[src/rtl/sweep_sequencer.sv]
// Stepped-frequency sweep sequencer: load DDS word, settle, measure, hand result to SPI readback.
// One FSM walks the points; all outputs are registered.
module sweep_sequencer #(
    parameter int FW_W    = 32,
    parameter int MEAS_W  = 32,
    parameter int IDX_W   = 16,
    parameter int CNT_W   = 24,
    parameter int MEAS_TO = 65535
) (
    input  logic              clk,
    input  logic              rst,
    input  logic              start,
    input  logic              abort,
    input  logic [FW_W-1:0]   f_start,
    input  logic [FW_W-1:0]   f_step,
    input  logic [IDX_W-1:0]  n_points,
    input  logic [CNT_W-1:0]  settle_cyc,
    output logic [FW_W-1:0]   fword,
    output logic              fword_load,
    output logic              meas_req,
    input  logic              meas_ack,
    input  logic [MEAS_W-1:0] meas_amp,
    input  logic [MEAS_W-1:0] meas_phase,
    output logic              res_valid,
    input  logic              res_ready,
    output logic [IDX_W-1:0]  res_idx,
    output logic [FW_W-1:0]   res_fword,
    output logic [MEAS_W-1:0] res_amp,
    output logic [MEAS_W-1:0] res_phase,
    output logic              res_err,
    output logic              busy,
    output logic              done,
    output logic              aborted
);

    localparam int TO_W = $clog2(MEAS_TO + 1);

    typedef enum logic [2:0] {
        IDLE,
        LOAD,
        SETTLE,
        MEAS,
        OUT,
        FIN
    } state_t;

    typedef struct packed {
        logic [IDX_W-1:0]  idx;
        logic [FW_W-1:0]   fword;
        logic [MEAS_W-1:0] amp;
        logic [MEAS_W-1:0] phase;
        logic              err;
    } res_t;

    state_t            state, state_n;
    logic [FW_W-1:0]   cur_f;
    logic [FW_W-1:0]   step_q;
    logic [IDX_W-1:0]  n_q;
    logic [IDX_W-1:0]  idx;
    logic [CNT_W-1:0]  settle_q;
    logic [CNT_W-1:0]  settle_cnt;
    logic [TO_W-1:0]   to_cnt;
    res_t              res_q;

    logic abort_take;
    logic last;
    logic timeout;
    logic hs;

    assign abort_take = abort && (state != IDLE);
    assign last       = (idx == n_q - IDX_W'(1));
    assign timeout    = (to_cnt == TO_W'(MEAS_TO - 1));
    assign hs         = res_valid && res_ready;

    assign res_idx   = res_q.idx;
    assign res_fword = res_q.fword;
    assign res_amp   = res_q.amp;
    assign res_phase = res_q.phase;
    assign res_err   = res_q.err;

    always_comb begin
        state_n = state;
        case (state)
            IDLE:    if (start) state_n = (n_points == '0) ? FIN : LOAD;
            LOAD:    state_n = SETTLE;
            SETTLE:  if (settle_cnt == '0) state_n = MEAS;
            MEAS:    if (meas_ack || timeout) state_n = OUT;
            OUT:     if (hs) state_n = last ? FIN : LOAD;
            FIN:     state_n = IDLE;
            default: state_n = IDLE;
        endcase
        if (abort_take) state_n = IDLE;
    end

    always_ff @(posedge clk or posedge rst) begin
        if (rst) begin
            state      <= IDLE;
            cur_f      <= '0;
            step_q     <= '0;
            n_q        <= '0;
            idx        <= '0;
            settle_q   <= '0;
            settle_cnt <= '0;
            to_cnt     <= '0;
            res_q      <= '0;
            fword      <= '0;
            fword_load <= 1'b0;
            meas_req   <= 1'b0;
            res_valid  <= 1'b0;
            busy       <= 1'b0;
            done       <= 1'b0;
            aborted    <= 1'b0;
        end else begin
            state      <= state_n;
            busy       <= (state_n != IDLE);
            fword_load <= 1'b0;
            done       <= 1'b0;
            aborted    <= 1'b0;
            // fword is left alone on abort: the DDS is still running it
            if (abort_take) begin
                meas_req  <= 1'b0;
                res_valid <= 1'b0;
                aborted   <= 1'b1;
            end else begin
                case (state)
                    IDLE: begin
                        if (start) begin
                            cur_f    <= f_start;
                            step_q   <= f_step;
                            n_q      <= n_points;
                            settle_q <= settle_cyc;
                            idx      <= '0;
                        end
                    end
                    LOAD: begin
                        fword      <= cur_f;
                        fword_load <= 1'b1;
                        settle_cnt <= settle_q;
                    end
                    SETTLE: begin
                        if (settle_cnt == '0) begin
                            meas_req <= 1'b1;
                            to_cnt   <= '0;
                        end else begin
                            settle_cnt <= settle_cnt - CNT_W'(1);
                        end
                    end
                    MEAS: begin
                        if (meas_ack) begin
                            meas_req  <= 1'b0;
                            res_valid <= 1'b1;
                            res_q     <= '{idx: idx, fword: cur_f, amp: meas_amp,
                                           phase: meas_phase, err: 1'b0};
                        end else if (timeout) begin
                            meas_req  <= 1'b0;
                            res_valid <= 1'b1;
                            res_q     <= '{idx: idx, fword: cur_f, amp: '0,
                                           phase: '0, err: 1'b1};
                        end else begin
                            to_cnt <= to_cnt + TO_W'(1);
                        end
                    end
                    OUT: begin
                        if (hs) begin
                            res_valid <= 1'b0;
                            if (!last) begin
                                idx   <= idx + IDX_W'(1);
                                cur_f <= cur_f + step_q;
                            end
                        end
                    end
                    FIN:     done <= 1'b1;
                    default: ;
                endcase
            end
        end
    end

endmodule

[config.mk]
export PLATFORM = asap7
export DESIGN_NAME = sweep_sequencer
export DESIGN_NICKNAME = d
export VERILOG_FILES = /design/src/rtl/sweep_sequencer.sv
export SDC_FILE = /design/constraint.sdc
export NUM_CORES = 1
export LEC_CHECK = 0
export BUFFER_PORTS_ARGS = -buffer_cell BUFx4_ASAP7_75t_R
export CAP_MARGIN = 10
export CORE_UTILIZATION = 35
export CORNER = BC
export CTS_BUF_LIST = BUFx8_ASAP7_75t_R BUFx16f_ASAP7_75t_R
export CTS_CLUSTER_SIZE = 40
export DETAILED_ROUTE_END_ITERATION = 12
export GPL_TIMING_DRIVEN = 0
export PLACE_DENSITY = 0.57
export SLEW_MARGIN = 20
export SYNTH_ARGS = -nofsm -noshare
export SYNTH_HDL_FRONTEND = slang
export SYNTH_SLANG_ARGS = --single-unit
[constraint.sdc]
# times in ps, capacitances in fF
create_clock -name clk -period 1002 [get_ports clk]
set_input_delay 300.6 -clock clk [delete_from_list [all_inputs] [get_ports clk]]
set_output_delay 300.6 -clock clk [all_outputs]
set_load 2 [all_outputs]
# Yosys cells after proc, flatten, opt, wreduce, memory -nomap -nowiden
# Index checks and enable logic that the tools add are counted.
[classes]
n_reduce_logical = 22
bitwise_logic = 1
n_mux = 39
n_eq_ne = 17
addsub = 5
[op_table]
columns = ["op", "count"]
rows = [
  ["2-to-1 mux 113 bit", 2],
  ["2-to-1 mux 16 bit", 6],
  ["2-to-1 mux 32 bit", 3],
  ["case mux 16 bit (2 select lines)", 2],
  ["case mux 32 bit (2 select lines)", 1],
  ["case mux 24 bit (2 select lines)", 1],
  ["adder 16 x 1 -> 16 bit (second input constant)", 2],
  ["adder 32 bit", 1],
  ["logical NOT 24 bit", 1],
  ["2-to-1 mux 24 bit", 1],
  ["subtractor 24 x 1 -> 24 bit (second input constant)", 1],
  ["2-to-1 mux 3 bit", 7],
  ["equality test 16 bit", 1],
  ["equality test 16 bit (second input constant)", 1],
  ["logical NOT 16 bit", 1],
  ["subtractor 16 x 1 -> 16 bit (second input constant)", 1],
  ["case mux 3 bit (5 select lines)", 1],
  ["AND reduction 3 bit", 5],
  ["!= test 2 bit (second input constant)", 7],
  ["2-to-1 mux 1 bit", 13],
  ["nonzero test 3 bit", 4],
  ["AND reduction 5 bit", 2],
  ["nonzero test 2 bit", 4],
  ["equality test 3 x 2 -> 1 bit (second input constant)", 2],
  ["other kinds (10)", 14],
]
[totals]
input_bits = 174
output_inout_bits = 151
ff_bits = 314
wordCells = 104

# Longest topological paths before layout
# Gate-level depths: netlist (run 1).
[logic_depth]
word_depth = 7
mapped_depth = 12
ltp_nobuf = 11

# Worst setup path after synthesis (run 1)
# No wires, ideal clock.
[synth_path]
kind = "input-to-reg"
start = "in meas_ack"
end = "reg to_cnt[8]"
setup_time_ps = 14.6
arrival_ps = 491.7
required_ps = 987.4
stages = 8
path_buffers = 0
setup_slack_ps = 495.8
cell_sequence = "INVx1 -> AO21x1 -> NAND2x1 -> OR3x2 -> OR5x1 -> OR4x1 -> XOR2x2 -> AND2x4"
[synth_between]
elab_chain_len = 2
[synth_rtl]
columns = ["item", "line", "source"]
rows = [
  ["from (decl)", "21", "input logic meas_ack,"],
  ["!= test 2 bit (no line)", "n/a", ""],
  ["AND reduction 5 bit (no line)", "n/a", ""],
  ["to (signal assigned)", "160", "to_cnt <= to_cnt + TO_W'(1);"],
  ["to (decl)", "62", "logic [TO_W-1:0] to_cnt;"],
]
# Every way passes these cells.
# A chain may end at the register's enable or synchronous reset.

# Worst setup path in the final report (run 1)
# Same ends and word-level chain as after synthesis.

==> flow_results.xml, run 1 <==
<?xml version="1.0" encoding="UTF-8"?>
<metrics>
  <group name="clock_tree">
    <metric name="cts.hold.buffers_added" unit="">0</metric>
    <metric name="ctsResizeCount" unit="">0</metric>
    <metric name="postCtsSetupRepairBufs" unit="">0</metric>
    <metric name="cts_inserted_buffers" unit="">19</metric>
    <metric name="clock-root-buffer" unit="">BUFx8_ASAP7_75t_R</metric>
    <metric name="cts.sink_count" unit="">314</metric>
    <metric name="htree_num_levels" unit="">1</metric>
    <metric name="clkTransAtPathRegs" unit="ps">14</metric>
    <metric name="clk_path_buf_depth" unit="">3</metric>
    <metric name="tritoncts" unit="">done</metric>
    <metric name="worstSkewPairLatency" unit="ps">72</metric>
  </group>
  <group name="setup_path">
    <metric name="setup.worst_path.class" unit="">in -&gt; reg</metric>
    <metric name="required" unit="ps">1055</metric>
    <metric name="cp_cell_sequence" unit="">BUFx4 -&gt; INVx1 -&gt; AO21x1 -&gt; NAND2x1 -&gt; OR3x2 -&gt; OR5x1 -&gt; OR4x1 -&gt; XOR2x2 -&gt; AND2x4</metric>
    <metric name="worstSetupPathDepth" unit="">9</metric>
    <metric name="crit_path_max_incr_delay" unit="ps">49</metric>
    <metric name="cell_count_of_the_worst_reg_to_reg_path" unit="">10</metric>
    <metric name="cp-start-kind" unit="">primary input</metric>
    <metric name="top_family_by_delay_on_critical_path" unit="">simple AND/OR/NAND/NOR gates</metric>
    <metric name="crit_fanout" unit="">7</metric>
    <metric name="cpMaxStageDelayCell" unit="">OR5x1_ASAP7_75t_R</metric>
    <metric name="timing.critical_path.arrival" unit="ps">532</metric>
    <metric name="path_buf_inv" unit="">2</metric>
    <metric name="endpoint_kind" unit="">register</metric>
  </group>
  <group name="floorplan">
    <metric name="fp.dieW" unit="um">28.8</metric>
    <metric name="top_level_ports" unit="">325</metric>
    <metric name="start_util" unit="%">35.2</metric>
    <metric name="core_footprint" unit="sq um">716</metric>
    <metric name="dieArea" unit="sq um">832</metric>
    <metric name="height_of_the_die" unit="um">28.8</metric>
    <metric name="core.rowCount" unit="">99</metric>
  </group>
  <group name="cells_and_area">
    <metric name="num_antenna_cells" unit="">0</metric>
    <metric name="multi_input_comb_area" unit="sq um">115</metric>
    <metric name="layout_common_cells" unit="">BUFx4_ASAP7_75t_R, DFFASRHQNx1_ASAP7_75t_R, TIEHIx1_ASAP7_75t_R</metric>
    <metric name="finish.net_count" unit="">2581</metric>
    <metric name="area.growth.synth_to_final" unit="%">25.1</metric>
    <metric name="fraction_of_layout_instances_using_a_drive_strength_above_1" unit="%">38.6</metric>
    <metric name="final-seq-area" unit="sq um">119</metric>
    <metric name="layout_commonest_cell" unit="">BUFx4_ASAP7_75t_R</metric>
    <metric name="filler_cell_count" unit="">3704</metric>
  </group>
  <group name="synthesis">
    <metric name="synth-xor-area-share" unit="%">5.60</metric>
    <metric name="avg_inst_size_synth" unit="sq um">0.145</metric>
    <metric name="async_flop_share" unit="%">100</metric>
    <metric name="synth.ff_latch_count" unit="">314</metric>
    <metric name="post_synth_and_or_nand_nor_area_fraction" unit="%">18.2</metric>
    <metric name="synth_compound_gate_area_share" unit="%">20.1</metric>
    <metric name="commonest_register_cell_after_synthesis" unit="">DFFASRHQNx1_ASAP7_75t_R</metric>
    <metric name="summed_instance_area_of_the_synthesized_netlist" unit="sq um">252</metric>
    <metric name="synthDistinctLibCells" unit="">42</metric>
    <metric name="synth.yosys.seq_area_share" unit="%">47.2</metric>
    <metric name="post_synth_fa_ha_maj_area_fraction" unit="%">1.85</metric>
    <metric name="main_combinational_cell_family_by_area_after_synthesis" unit="">compound AO/OA/AOI/OAI gates</metric>
    <metric name="synth_warnings" unit="">1</metric>
    <metric name="post_synth_inst_count" unit="">1741</metric>
  </group>
  <group name="placement">
    <metric name="dp.final_hpwl" unit="um">5230</metric>
    <metric name="place_ws" unit="ps">460</metric>
    <metric name="globalplace.congestion" unit="">0.575</metric>
    <metric name="numPortBuffers" unit="">324</metric>
  </group>
  <group name="route">
    <metric name="post-route-drc-count" unit="">0</metric>
    <metric name="totalWireLength" unit="um">6730</metric>
    <metric name="drtIter0Drc" unit="">286</metric>
    <metric name="wl_m4" unit="um">647</metric>
    <metric name="routed-wl-m3" unit="um">3140</metric>
    <metric name="firstDrtPassIters" unit="">4</metric>
    <metric name="dr_total_vias" unit="">18700</metric>
    <metric name="wl_per_cell" unit="um">2.52</metric>
    <metric name="drt-m2-wl" unit="um">2730</metric>
    <metric name="final_antenna_net_count" unit="">0</metric>
    <metric name="via_per_inst" unit="">7.01</metric>
  </group>
  <group name="hold_path">
    <metric name="min-delay-path-class" unit="">reg -&gt; reg</metric>
    <metric name="min_path_cells" unit="">1</metric>
  </group>
  <group name="grt">
    <metric name="via_count_of_the_first_global_routing_pass" unit="">16800</metric>
    <metric name="grt_start_max_net_pins" unit="">50</metric>
    <metric name="global_route_wire_length_before_repair" unit="um">9890</metric>
    <metric name="global_route.overflow_total" unit="">0</metric>
    <metric name="grt.total_usage" unit="%">9.39</metric>
  </group>
  <group name="pwr">
    <metric name="power.share.combinational" unit="%">58.1</metric>
    <metric name="p_clk_share" unit="%">11.8</metric>
    <metric name="power.internal" unit="uW">1840</metric>
    <metric name="max-vdd-ir-drop" unit="V">0.00266</metric>
    <metric name="switchingPower" unit="uW">1140</metric>
    <metric name="p_sw_share" unit="%">38.3</metric>
    <metric name="power_density" unit="nW/um^2">9460</metric>
    <metric name="seq_power_share" unit="%">30.1</metric>
    <metric name="post-layout-total-power" unit="uW">2990</metric>
    <metric name="p_leak" unit="uW">0.168</metric>
  </group>
  <group name="sta">
    <metric name="final.setup.worst_slack" unit="ps">523</metric>
    <metric name="skew" unit="ps">8.10</metric>
    <metric name="timing.final.max_slew_violations" unit="">0</metric>
    <metric name="worst_pin_slew" unit="ps">103</metric>
    <metric name="final-hold-violation-count" unit="">0</metric>
    <metric name="fmax" unit="MHz">2090</metric>
    <metric name="final_critical_path_required_period" unit="ps">479</metric>
    <metric name="count_of_final_setup_violators" unit="">0</metric>
    <metric name="setup-tns-final" unit="ps">0</metric>
    <metric name="timing.slew.headroom" unit="%">67.9</metric>
    <metric name="min_period_over_period" unit="%">47.8</metric>
    <metric name="grt_setup_unrepaired" unit="">no</metric>
  </group>
  <group name="flow_run">
    <metric name="timing.max_cap.violations" unit="">0</metric>
  </group>
  <group name="status">
    <metric name="outcome" unit="">finished clean</metric>
  </group>
</metrics>
-- logic make-up (layout without fill, tap and decap cells) --
kind of cell | Yosys count | in the layout
adders and majority gates | 35 | 35
and+or+nand+nor | 505 | 505
DFF | 314 | 314
buffers and inverters | 327 | 691
xor gates and xnor gates | 88 | 88
AOI/OAI and AO/OA | 471 | 471
other | 1 | 314
-- synth_stat cells (all sizes together), types with 34 or more instances --
| master | n | area, sq um |
|---|---|---|
| MAJ | 34 | 4.46 |
| XOR2 | 48 | 7.70 |
| AND3 | 101 | 8.95 |
| OA21 | 217 | 22.1 |
| OR3 | 57 | 5.00 |
| OR2 | 41 | 3.59 |
| AO21 | 125 | 10.9 |
| XNOR2 | 40 | 6.42 |
| INV | 209 | 9.14 |
| DFFASRHQN | 314 | 119 |
| AND2 | 38 | 3.38 |
| NAND2 | 193 | 16.9 |
| BUF | 118 | 8.63 |
-- final timing paths --
| kind | startpoint | endpoint | slack, ps |
|---|---|---|---|
| min in group asynchronous | rst | res_amp[6]$_DFFE_PP0P_ | 249 |
| setup reg to reg | n_q[0]$_DFFE_PP0P_ | cur_f[1]$_DFFE_PP0P_ | 644 |
| hold / removal | settle_q[23]$_DFFE_PP0P_ | settle_cnt[23]$_DFFE_PP0P_ | 37 |
| max in group asynchronous | rst | fword[8]$_DFFE_PP0P_ | 609 |
| setup / recovery | meas_ack | to_cnt[8]$_DFFE_PP0P_ | 523 |
| hold reg to reg | settle_q[23]$_DFFE_PP0P_ | settle_cnt[23]$_DFFE_PP0P_ | 37 |
-- area by class of cell --
cell class	instances	area share, %
Sequential cell	314	37.7
Multi-Input combinational cell	1099	36.6
Timing Repair Buffer	331	11.2
Tie cell	314	4.35
Inverter	209	2.91
Buffer	118	2.73
Tap cell	248	2.29
Clock buffer	21	1.90
Clock inverter	12	0.360
-- stage by stage --
| stage | instance area (sq um) | instances | hold slack (ps) | utilization, % |
|---|---|---|---|---|
| finish | 316 | 2666 | 37.3 | 44.1 |
| global route | 316 | 2666 | 36.4 | 44.1 |
| CTS | 316 | 2666 | 36.9 | 44.1 |
| detailed placement | 308 | 2633 | 40.0 | 43.1 |
| global placement | 306 | 2626 | 40.0 | 42.8 |
| floorplan | 266 | 2054 | 38.1 | - |
-- per-layer routing --
layer  vias up  share of wire (%)  global-route usage [%]
M1        6813                  -                       -
M2       10700                 41                    23.0
M3        1002                 47                    18.5
M4         187                9.6                    2.72
M5           0                3.2                    1.94
M6           0                  0                       0
M7           -                  0                       0
-- flip-flops by register name (all words and copies together), names as in the netlist, 3 cells and up --
| register | flops |
|---|---|
| cur_f | 32 |
| fword | 32 |
| idx | 16 |
| n_q | 16 |
| res_amp | 32 |
| res_fword | 32 |
| res_idx | 16 |
| res_phase | 32 |
| settle_cnt | 24 |
| settle_q | 24 |
| state | 3 |
| step_q | 32 |
| to_cnt | 16 |
-- power groups by stage --
| stage | registers, uW | clock network (uW) | logic [uW] |
|---|---|---|---|
| floorplan | 904 | 0 | 1380 |
| finish | 899 | 352 | 1730 |
| detailed placement | 910 | 0 | 1740 |
| CTS | 900 | 358 | 1740 |
| global route | 910 | 372 | 1810 |
| global placement | 928 | 0 | 1720 |
No activity file was read; power rests on OpenSTA's default activity.
==> run 2: changes to the inputs <==
--- a/config.mk
+++ b/config.mk
@@ -13,7 +13,7 @@
 export CTS_CLUSTER_SIZE = 40
 export DETAILED_ROUTE_END_ITERATION = 12
 export GPL_TIMING_DRIVEN = 0
-export PLACE_DENSITY = 0.57
+export PLACE_DENSITY = 0.58
 export SLEW_MARGIN = 20
 export SYNTH_ARGS = -nofsm -noshare
 export SYNTH_HDL_FRONTEND = slang
==> constraint.sdc (replaced) <==
# times in ps, capacitances in fF
create_clock -name clk -period 390 [get_ports clk]
set_input_delay 117 -clock clk [delete_from_list [all_inputs] [get_ports clk]]
set_output_delay 117 -clock clk [all_outputs]
set_load 2 [all_outputs]
==> run 2 against run 1 <==
  * First-iteration DRC count increased by 29%
  * Final cell count shrank 0.19%
  * Design area shrank 0.39%
  * Critical path depth grew 1
  * Die area unchanged
  * Power rose to 2.6 times the previous value
  * Clock power up 150%
  * Clock skew shrank 0.22 ps
  * Wire length fell by 1.2%
  * Flip-flop and latch count stayed put
  * Count of clock-buffer cells in the layout is 2 lower
  * Largest cell class unchanged
  * Largest power group unchanged
==> flow_results.xml, run 2 (synthesized netlist as in run 1, its figures left out) <==
<?xml version="1.0" encoding="UTF-8"?>
<metrics>
  <group name="setup_path">
    <metric name="crit_path_max_incr_delay" unit="ps">57</metric>
    <metric name="reg2reg_capture_point" unit="">to_cnt[8]$_DFFE_PP0P_</metric>
    <metric name="required" unit="ps">442</metric>
    <metric name="cell_count_of_the_worst_reg_to_reg_path" unit="">10</metric>
    <metric name="crit_fanout" unit="">10</metric>
    <metric name="setup.worst_path.class" unit="">reg -&gt; reg</metric>
    <metric name="cpMaxStageDelayCell" unit="">DFFASRHQNx1_ASAP7_75t_R</metric>
    <metric name="setup.worst_path.end" unit="">to_cnt[8]$_DFFE_PP0P_</metric>
    <metric name="reg2reg_from" unit="">settle_cnt[0]$_DFFE_PP0P_</metric>
    <metric name="timing.critical_path.arrival" unit="ps">408</metric>
    <metric name="cp-startpoint" unit="">settle_cnt[0]$_DFFE_PP0P_</metric>
    <metric name="ff2ff_setup_slack" unit="ps">34</metric>
    <metric name="endpoint_kind" unit="">register</metric>
    <metric name="cp_cell_sequence" unit="">AND3x4 -&gt; AND4x1 -&gt; BUFx3 -&gt; AND4x2 -&gt; AOI21x1 -&gt; OR3x2 -&gt; OR5x1 -&gt; OR4x1 -&gt; XOR2x2 -&gt; AND2x4</metric>
    <metric name="cp-start-kind" unit="">register</metric>
  </group>
  <group name="hold_path">
    <metric name="min_path_cells" unit="">1</metric>
    <metric name="min-delay-path-class" unit="">reg -&gt; reg</metric>
  </group>
  <group name="placement">
    <metric name="dp.final_hpwl" unit="um">5130</metric>
    <metric name="numPortBuffers" unit="">324</metric>
    <metric name="globalplace.congestion" unit="">0.587</metric>
  </group>
  <group name="clock_tree">
    <metric name="postCtsSetupRepairBufs" unit="">0</metric>
    <metric name="clkTransAtPathRegs" unit="ps">15</metric>
    <metric name="clock-root-buffer" unit="">BUFx8_ASAP7_75t_R</metric>
    <metric name="worstSkewPairLatency" unit="ps">69</metric>
    <metric name="cts.sink_count" unit="">314</metric>
    <metric name="htree_num_levels" unit="">1</metric>
    <metric name="cts_inserted_buffers" unit="">19</metric>
    <metric name="tritoncts" unit="">done</metric>
    <metric name="ctsResizeCount" unit="">0</metric>
    <metric name="cts.hold.buffers_added" unit="">0</metric>
    <metric name="clk_path_buf_depth" unit="">3</metric>
  </group>
  <group name="cells_and_area">
    <metric name="filler_cell_count" unit="">3662</metric>
    <metric name="num_antenna_cells" unit="">0</metric>
    <metric name="area.growth.synth_to_final" unit="%">24.7</metric>
    <metric name="finish.net_count" unit="">2577</metric>
    <metric name="layout_common_cells" unit="">BUFx4_ASAP7_75t_R, DFFASRHQNx1_ASAP7_75t_R, TIEHIx1_ASAP7_75t_R</metric>
    <metric name="layout_commonest_cell" unit="">BUFx4_ASAP7_75t_R</metric>
    <metric name="fraction_of_layout_instances_using_a_drive_strength_above_1" unit="%">38.6</metric>
  </group>
  <group name="grt">
    <metric name="grt_start_max_net_pins" unit="">120</metric>
    <metric name="global_route_wire_length_before_repair" unit="um">9790</metric>
    <metric name="global_route.overflow_total" unit="">0</metric>
    <metric name="grt.total_usage" unit="%">9.30</metric>
    <metric name="via_count_of_the_first_global_routing_pass" unit="">16700</metric>
  </group>
  <group name="route">
    <metric name="via_per_inst" unit="">7.01</metric>
    <metric name="drt-m2-wl" unit="um">2690</metric>
    <metric name="wl_per_cell" unit="um">2.50</metric>
    <metric name="final_antenna_net_count" unit="">0</metric>
    <metric name="post-route-drc-count" unit="">0</metric>
    <metric name="firstDrtPassIters" unit="">4</metric>
    <metric name="routed-wl-m3" unit="um">3050</metric>
    <metric name="dr_total_vias" unit="">18700</metric>
    <metric name="drtIter0Drc" unit="">370</metric>
    <metric name="totalWireLength" unit="um">6650</metric>
    <metric name="wl_m4" unit="um">676</metric>
  </group>
  <group name="status">
    <metric name="outcome" unit="">finished clean</metric>
  </group>
  <group name="sta">
    <metric name="timing.final.max_slew_violations" unit="">0</metric>
    <metric name="final_critical_path_required_period" unit="ps">356</metric>
    <metric name="skew" unit="ps">7.88</metric>
    <metric name="final-hold-violation-count" unit="">0</metric>
    <metric name="fmax" unit="MHz">2810</metric>
    <metric name="worst_pin_slew" unit="ps">239</metric>
    <metric name="hold-worst-slack" unit="ps">39.8</metric>
    <metric name="timing.slew.headroom" unit="%">25.4</metric>
    <metric name="setup-tns-final" unit="ps">0</metric>
    <metric name="grt_setup_unrepaired" unit="">no</metric>
    <metric name="count_of_final_setup_violators" unit="">0</metric>
    <metric name="min_period_over_period" unit="%">91.3</metric>
  </group>
  <group name="pwr">
    <metric name="p_leak" unit="uW">0.166</metric>
    <metric name="max-vdd-ir-drop" unit="V">0.00755</metric>
    <metric name="post-layout-total-power" unit="uW">7630</metric>
    <metric name="power_density" unit="nW/um^2">24300</metric>
  </group>
  <group name="floorplan">
    <metric name="top_level_ports" unit="">325</metric>
    <metric name="height_of_the_die" unit="um">28.8</metric>
    <metric name="start_util" unit="%">35.2</metric>
    <metric name="core_footprint" unit="sq um">716</metric>
    <metric name="fp.dieW" unit="um">28.8</metric>
    <metric name="core.rowCount" unit="">99</metric>
    <metric name="dieArea" unit="sq um">832</metric>
  </group>
  <group name="flow_run">
    <metric name="timing.max_cap.violations" unit="">0</metric>
  </group>
</metrics>
## run 2: cell count changes in the layout (fill, tap and decap cells not counted), sizes merged
| cell | delta |
|---|---|
| BUF | -6 |
| INV | +1 |
## run 2: layout make-up
type | count | area, sq um | area share, %
Sequential cell | 314 | 119 | 37.9
Multi-Input combinational cell | 1099 | 115 | 36.7
Timing Repair Buffer | 327 | 34.3 | 10.9
Tie cell | 314 | 13.7 | 4.37
Inverter | 209 | 9.29 | 2.95
Buffer | 118 | 8.63 | 2.75
Tap cell | 248 | 7.23 | 2.30
Clock buffer | 19 | 5.66 | 1.80
Clock inverter | 13 | 1.18 | 0.376
## run 2: report_power, final
| part | switching [uW] | internal, uW |
|---|---|---|
| clock | 451 | 427 |
| combinational | 2110 | 2340 |
| sequential | 372 | 1940 |
| total | 2930 | 4700 |
## run 2: how the worst min path moves through the flow
stage	end	slack, ps	start
5_1_grt	settle_cnt[23]$_DFFE_PP0P_	41	settle_q[23]$_DFFE_PP0P_
3_3_place_gp	meas_req$_DFFE_PP0P_	40	meas_req$_DFFE_PP0P_
6_report	settle_cnt[23]$_DFFE_PP0P_	40	settle_q[23]$_DFFE_PP0P_
4_1_cts	settle_cnt[23]$_DFFE_PP0P_	40	settle_q[23]$_DFFE_PP0P_
2_1_floorplan	meas_req$_DFFE_PP0P_	38	meas_req$_DFFE_PP0P_
3_5_place_dp	settle_cnt[23]$_DFFE_PP0P_	40	settle_q[23]$_DFFE_PP0P_
## run 2: worst max-delay path: cells and delay by family (launching register included)
family                    cells  cell delay [ps]
DFF                           1               57
and+or+nand+nor               7              219
AOI/OAI and AO/OA             1               11
xor gates and xnor gates      1               27
buffers and inverters         1               19
## run 2: stage by stage
step | worst slack, ps | cell area, sq um | util, % | instances
finish | 33.9 | 314 | 43.9 | 2661
global route | 25.2 | 314 | 43.9 | 2661
CTS | 34.3 | 314 | 43.9 | 2660
detailed placement | 30.1 | 307 | 42.9 | 2628
global placement | -36.1 | 306 | 42.8 | 2626
floorplan | 60.2 | 266 | - | 2054
## run 2: layer usage
metal | track usage (%) | vias to the layer above | part of all wire [%]
M1 | - | 6804 | -
M2 | 22.8 | 10600 | 40
M3 | 18.0 | 1086 | 46
M4 | 2.79 | 186 | 10
M5 | 2.10 | 0 | 3.5
M6 | 0 | 0 | 0
M7 | 0 | - | 0
==> run 3: changes to the inputs <==
--- a/config.mk
+++ b/config.mk
@@ -5,7 +5,7 @@
 export SDC_FILE = /design/constraint.sdc
 export NUM_CORES = 1
 export LEC_CHECK = 0
-export BUFFER_PORTS_ARGS = -buffer_cell BUFx4_ASAP7_75t_R
+export BUFFER_PORTS_ARGS = -buffer_cell BUFx2_ASAP7_75t_R
 export CAP_MARGIN = 10
 export CORE_UTILIZATION = 35
 export CORNER = BC
==> run 3 against run 2 <==
  * Sequential share of layout area is 1.1 points higher
  * Count of clock-buffer cells in the layout is 4 higher
  * Hold slack gained 0.58 ps
  * First-iteration DRC count down 1.1%
  * Sequential power barely moved
  * Utilization fell by 1.3 points
  * Combinational power decreased by 4%
  * Via count is 0.27% higher
  * Clock skew decreased by 1.0 ps
  * Worst setup slack improved by 2.5 ps
  * Critical path type unchanged
  * Critical endpoint unchanged
  * Largest cell class unchanged
  * Highest routed layer unchanged
==> flow_results.xml, run 3 (synthesized netlist as in run 1, its figures left out) <==
<?xml version="1.0" encoding="UTF-8"?>
<metrics>
  <group name="placement">
    <metric name="globalplace.congestion" unit="">0.586</metric>
    <metric name="numPortBuffers" unit="">324</metric>
    <metric name="place_ws" unit="ps">33.2</metric>
    <metric name="dp.final_hpwl" unit="um">5130</metric>
  </group>
  <group name="sta">
    <metric name="worst_pin_slew" unit="ps">208</metric>
    <metric name="fmax" unit="MHz">2830</metric>
    <metric name="grt_setup_unrepaired" unit="">no</metric>
    <metric name="final.setup.worst_slack" unit="ps">36.3</metric>
    <metric name="timing.final.max_slew_violations" unit="">0</metric>
    <metric name="min_period_over_period" unit="%">90.7</metric>
    <metric name="count_of_final_setup_violators" unit="">0</metric>
    <metric name="final-hold-violation-count" unit="">0</metric>
    <metric name="skew" unit="ps">6.85</metric>
    <metric name="setup-tns-final" unit="ps">0</metric>
    <metric name="timing.slew.headroom" unit="%">35.1</metric>
    <metric name="final_critical_path_required_period" unit="ps">354</metric>
  </group>
  <group name="route">
    <metric name="totalWireLength" unit="um">6650</metric>
    <metric name="dr_total_vias" unit="">18700</metric>
    <metric name="wl_per_cell" unit="um">2.50</metric>
    <metric name="firstDrtPassIters" unit="">3</metric>
    <metric name="final_antenna_net_count" unit="">0</metric>
    <metric name="drtIter0Drc" unit="">366</metric>
    <metric name="post-route-drc-count" unit="">0</metric>
    <metric name="via_per_inst" unit="">7.03</metric>
  </group>
  <group name="clock_tree">
    <metric name="clock-root-buffer" unit="">BUFx8_ASAP7_75t_R</metric>
    <metric name="postCtsSetupRepairBufs" unit="">0</metric>
    <metric name="cts_inserted_buffers" unit="">19</metric>
    <metric name="clkTransAtPathRegs" unit="ps">16</metric>
    <metric name="clk_path_buf_depth" unit="">3</metric>
    <metric name="cts.sink_count" unit="">314</metric>
    <metric name="worstSkewPairLatency" unit="ps">69</metric>
    <metric name="cts.hold.buffers_added" unit="">0</metric>
    <metric name="ctsResizeCount" unit="">0</metric>
    <metric name="tritoncts" unit="">done</metric>
    <metric name="htree_num_levels" unit="">1</metric>
  </group>
  <group name="cells_and_area">
    <metric name="layout_common_cells" unit="">BUFx2_ASAP7_75t_R, DFFASRHQNx1_ASAP7_75t_R, TIEHIx1_ASAP7_75t_R</metric>
    <metric name="finish.net_count" unit="">2577</metric>
    <metric name="filler_cell_count" unit="">3700</metric>
    <metric name="utilization" unit="%">42.6</metric>
    <metric name="fraction_of_layout_instances_using_a_drive_strength_above_1" unit="%">38.6</metric>
    <metric name="layout_commonest_cell" unit="">BUFx2_ASAP7_75t_R</metric>
    <metric name="area.growth.synth_to_final" unit="%">21.0</metric>
    <metric name="num_antenna_cells" unit="">0</metric>
  </group>
  <group name="setup_path">
    <metric name="required" unit="ps">444</metric>
    <metric name="endpoint_kind" unit="">register</metric>
    <metric name="crit_fanout" unit="">10</metric>
    <metric name="path_buf_inv" unit="">1</metric>
    <metric name="cpMaxStageDelayCell" unit="">DFFASRHQNx1_ASAP7_75t_R</metric>
    <metric name="timing.critical_path.arrival" unit="ps">408</metric>
    <metric name="crit_path_max_incr_delay" unit="ps">58</metric>
    <metric name="setup.worst_path.class" unit="">reg -&gt; reg</metric>
    <metric name="top_family_by_delay_on_critical_path" unit="">simple AND/OR/NAND/NOR gates</metric>
    <metric name="cp_cell_sequence" unit="">AND3x4 -&gt; AND4x1 -&gt; BUFx3 -&gt; AND4x2 -&gt; AOI21x1 -&gt; OR3x2 -&gt; OR5x1 -&gt; OR4x1 -&gt; XOR2x2 -&gt; AND2x4</metric>
    <metric name="cp-start-kind" unit="">register</metric>
  </group>
  <group name="floorplan">
    <metric name="start_util" unit="%">35.2</metric>
    <metric name="dieArea" unit="sq um">832</metric>
    <metric name="top_level_ports" unit="">325</metric>
    <metric name="fp.dieW" unit="um">28.8</metric>
    <metric name="core.rowCount" unit="">99</metric>
    <metric name="core_footprint" unit="sq um">716</metric>
    <metric name="height_of_the_die" unit="um">28.8</metric>
  </group>
  <group name="hold_path">
    <metric name="min-delay-path-class" unit="">reg -&gt; reg</metric>
  </group>
  <group name="pwr">
    <metric name="max-vdd-ir-drop" unit="V">0.00617</metric>
    <metric name="p_leak" unit="uW">0.156</metric>
    <metric name="power_density" unit="nW/um^2">24600</metric>
  </group>
  <group name="grt">
    <metric name="global_route.overflow_total" unit="">0</metric>
    <metric name="via_count_of_the_first_global_routing_pass" unit="">16800</metric>
    <metric name="grt_start_max_net_pins" unit="">121</metric>
    <metric name="global_route_wire_length_before_repair" unit="um">9820</metric>
    <metric name="grt.total_usage" unit="%">9.33</metric>
  </group>
  <group name="flow_run">
    <metric name="timing.max_cap.violations" unit="">0</metric>
  </group>
  <group name="status">
    <metric name="outcome" unit="">finished clean</metric>
  </group>
</metrics>
-- run 3: final timing paths --
check                      slack, ps                      start                         to  cells after the start
hold reg to reg                   40       meas_req$_DFFE_PP0P_       meas_req$_DFFE_PP0P_                      1
setup reg to reg                  36  settle_cnt[0]$_DFFE_PP0P_      to_cnt[8]$_DFFE_PP0P_                     10
min in group asynchronous         55                        rst  res_phase[15]$_DFFE_PP0P_                      2
setup / recovery                  36  settle_cnt[0]$_DFFE_PP0P_      to_cnt[8]$_DFFE_PP0P_                     10
hold / removal                    40       meas_req$_DFFE_PP0P_       meas_req$_DFFE_PP0P_                      1
max in group asynchronous        177                        rst  res_fword[15]$_DFFE_PP0P_                      4
-- run 3: layer usage --
layer	vias to the layer above	wire length (um)	GRT usage, %
M1	6804	-	-
M2	10600	2690	23.2
M3	1098	3030	18.0
M4	180	679	2.64
M5	0	250	2.05
M6	0	0	0
M7	-	0	0
-- run 3: stage by stage --
stage / cell area [sq um] / total power [uW] / hold WS [ps] / cells
6_report: 305 / 7500 / 40.4 / 2661
3_5_place_dp: 298 / 6600 / 40.6 / 2629
2_1_floorplan: 266 / 5840 / 38.1 / 2054
3_3_place_gp: 297 / 6580 / 39.7 / 2626
4_1_cts: 305 / 7530 / 40.9 / 2661
5_1_grt: 305 / 7770 / 42.6 / 2661
-- run 3: area by class of cell --
type	instances	area [sq um]	area share (%)
clock inverter	9	0.948	0.310
sequential	314	119	39.0
buffer	118	8.63	2.83
tap	248	7.23	2.37
tie	314	13.7	4.50
clock buffer	23	6.36	2.08
multi-input combinational	1099	115	37.8
timing repair buffer	327	24.7	8.09
inverter	209	9.29	3.04
-- run 3: worst register-to-register path, stage by stage (launching register included) --
cell                     delay [ps]
DFFASRHQNx1_ASAP7_75t_R          58
AND3x4_ASAP7_75t_R               30
AND4x1_ASAP7_75t_R               24
BUFx3_ASAP7_75t_R                19
AND4x2_ASAP7_75t_R               39
AOI21x1_ASAP7_75t_R              12
OR3x2_ASAP7_75t_R                34
OR5x1_ASAP7_75t_R                49
OR4x1_ASAP7_75t_R                34
XOR2x2_ASAP7_75t_R               27
AND2x4_ASAP7_75t_R               13
-- run 3: power by group --
group / total [uW] / switching (uW) / internal (uW)
sequential: 2310 / 374 / 1940
clock: 920 / 450 / 470
combinational: 4260 / 2110 / 2160
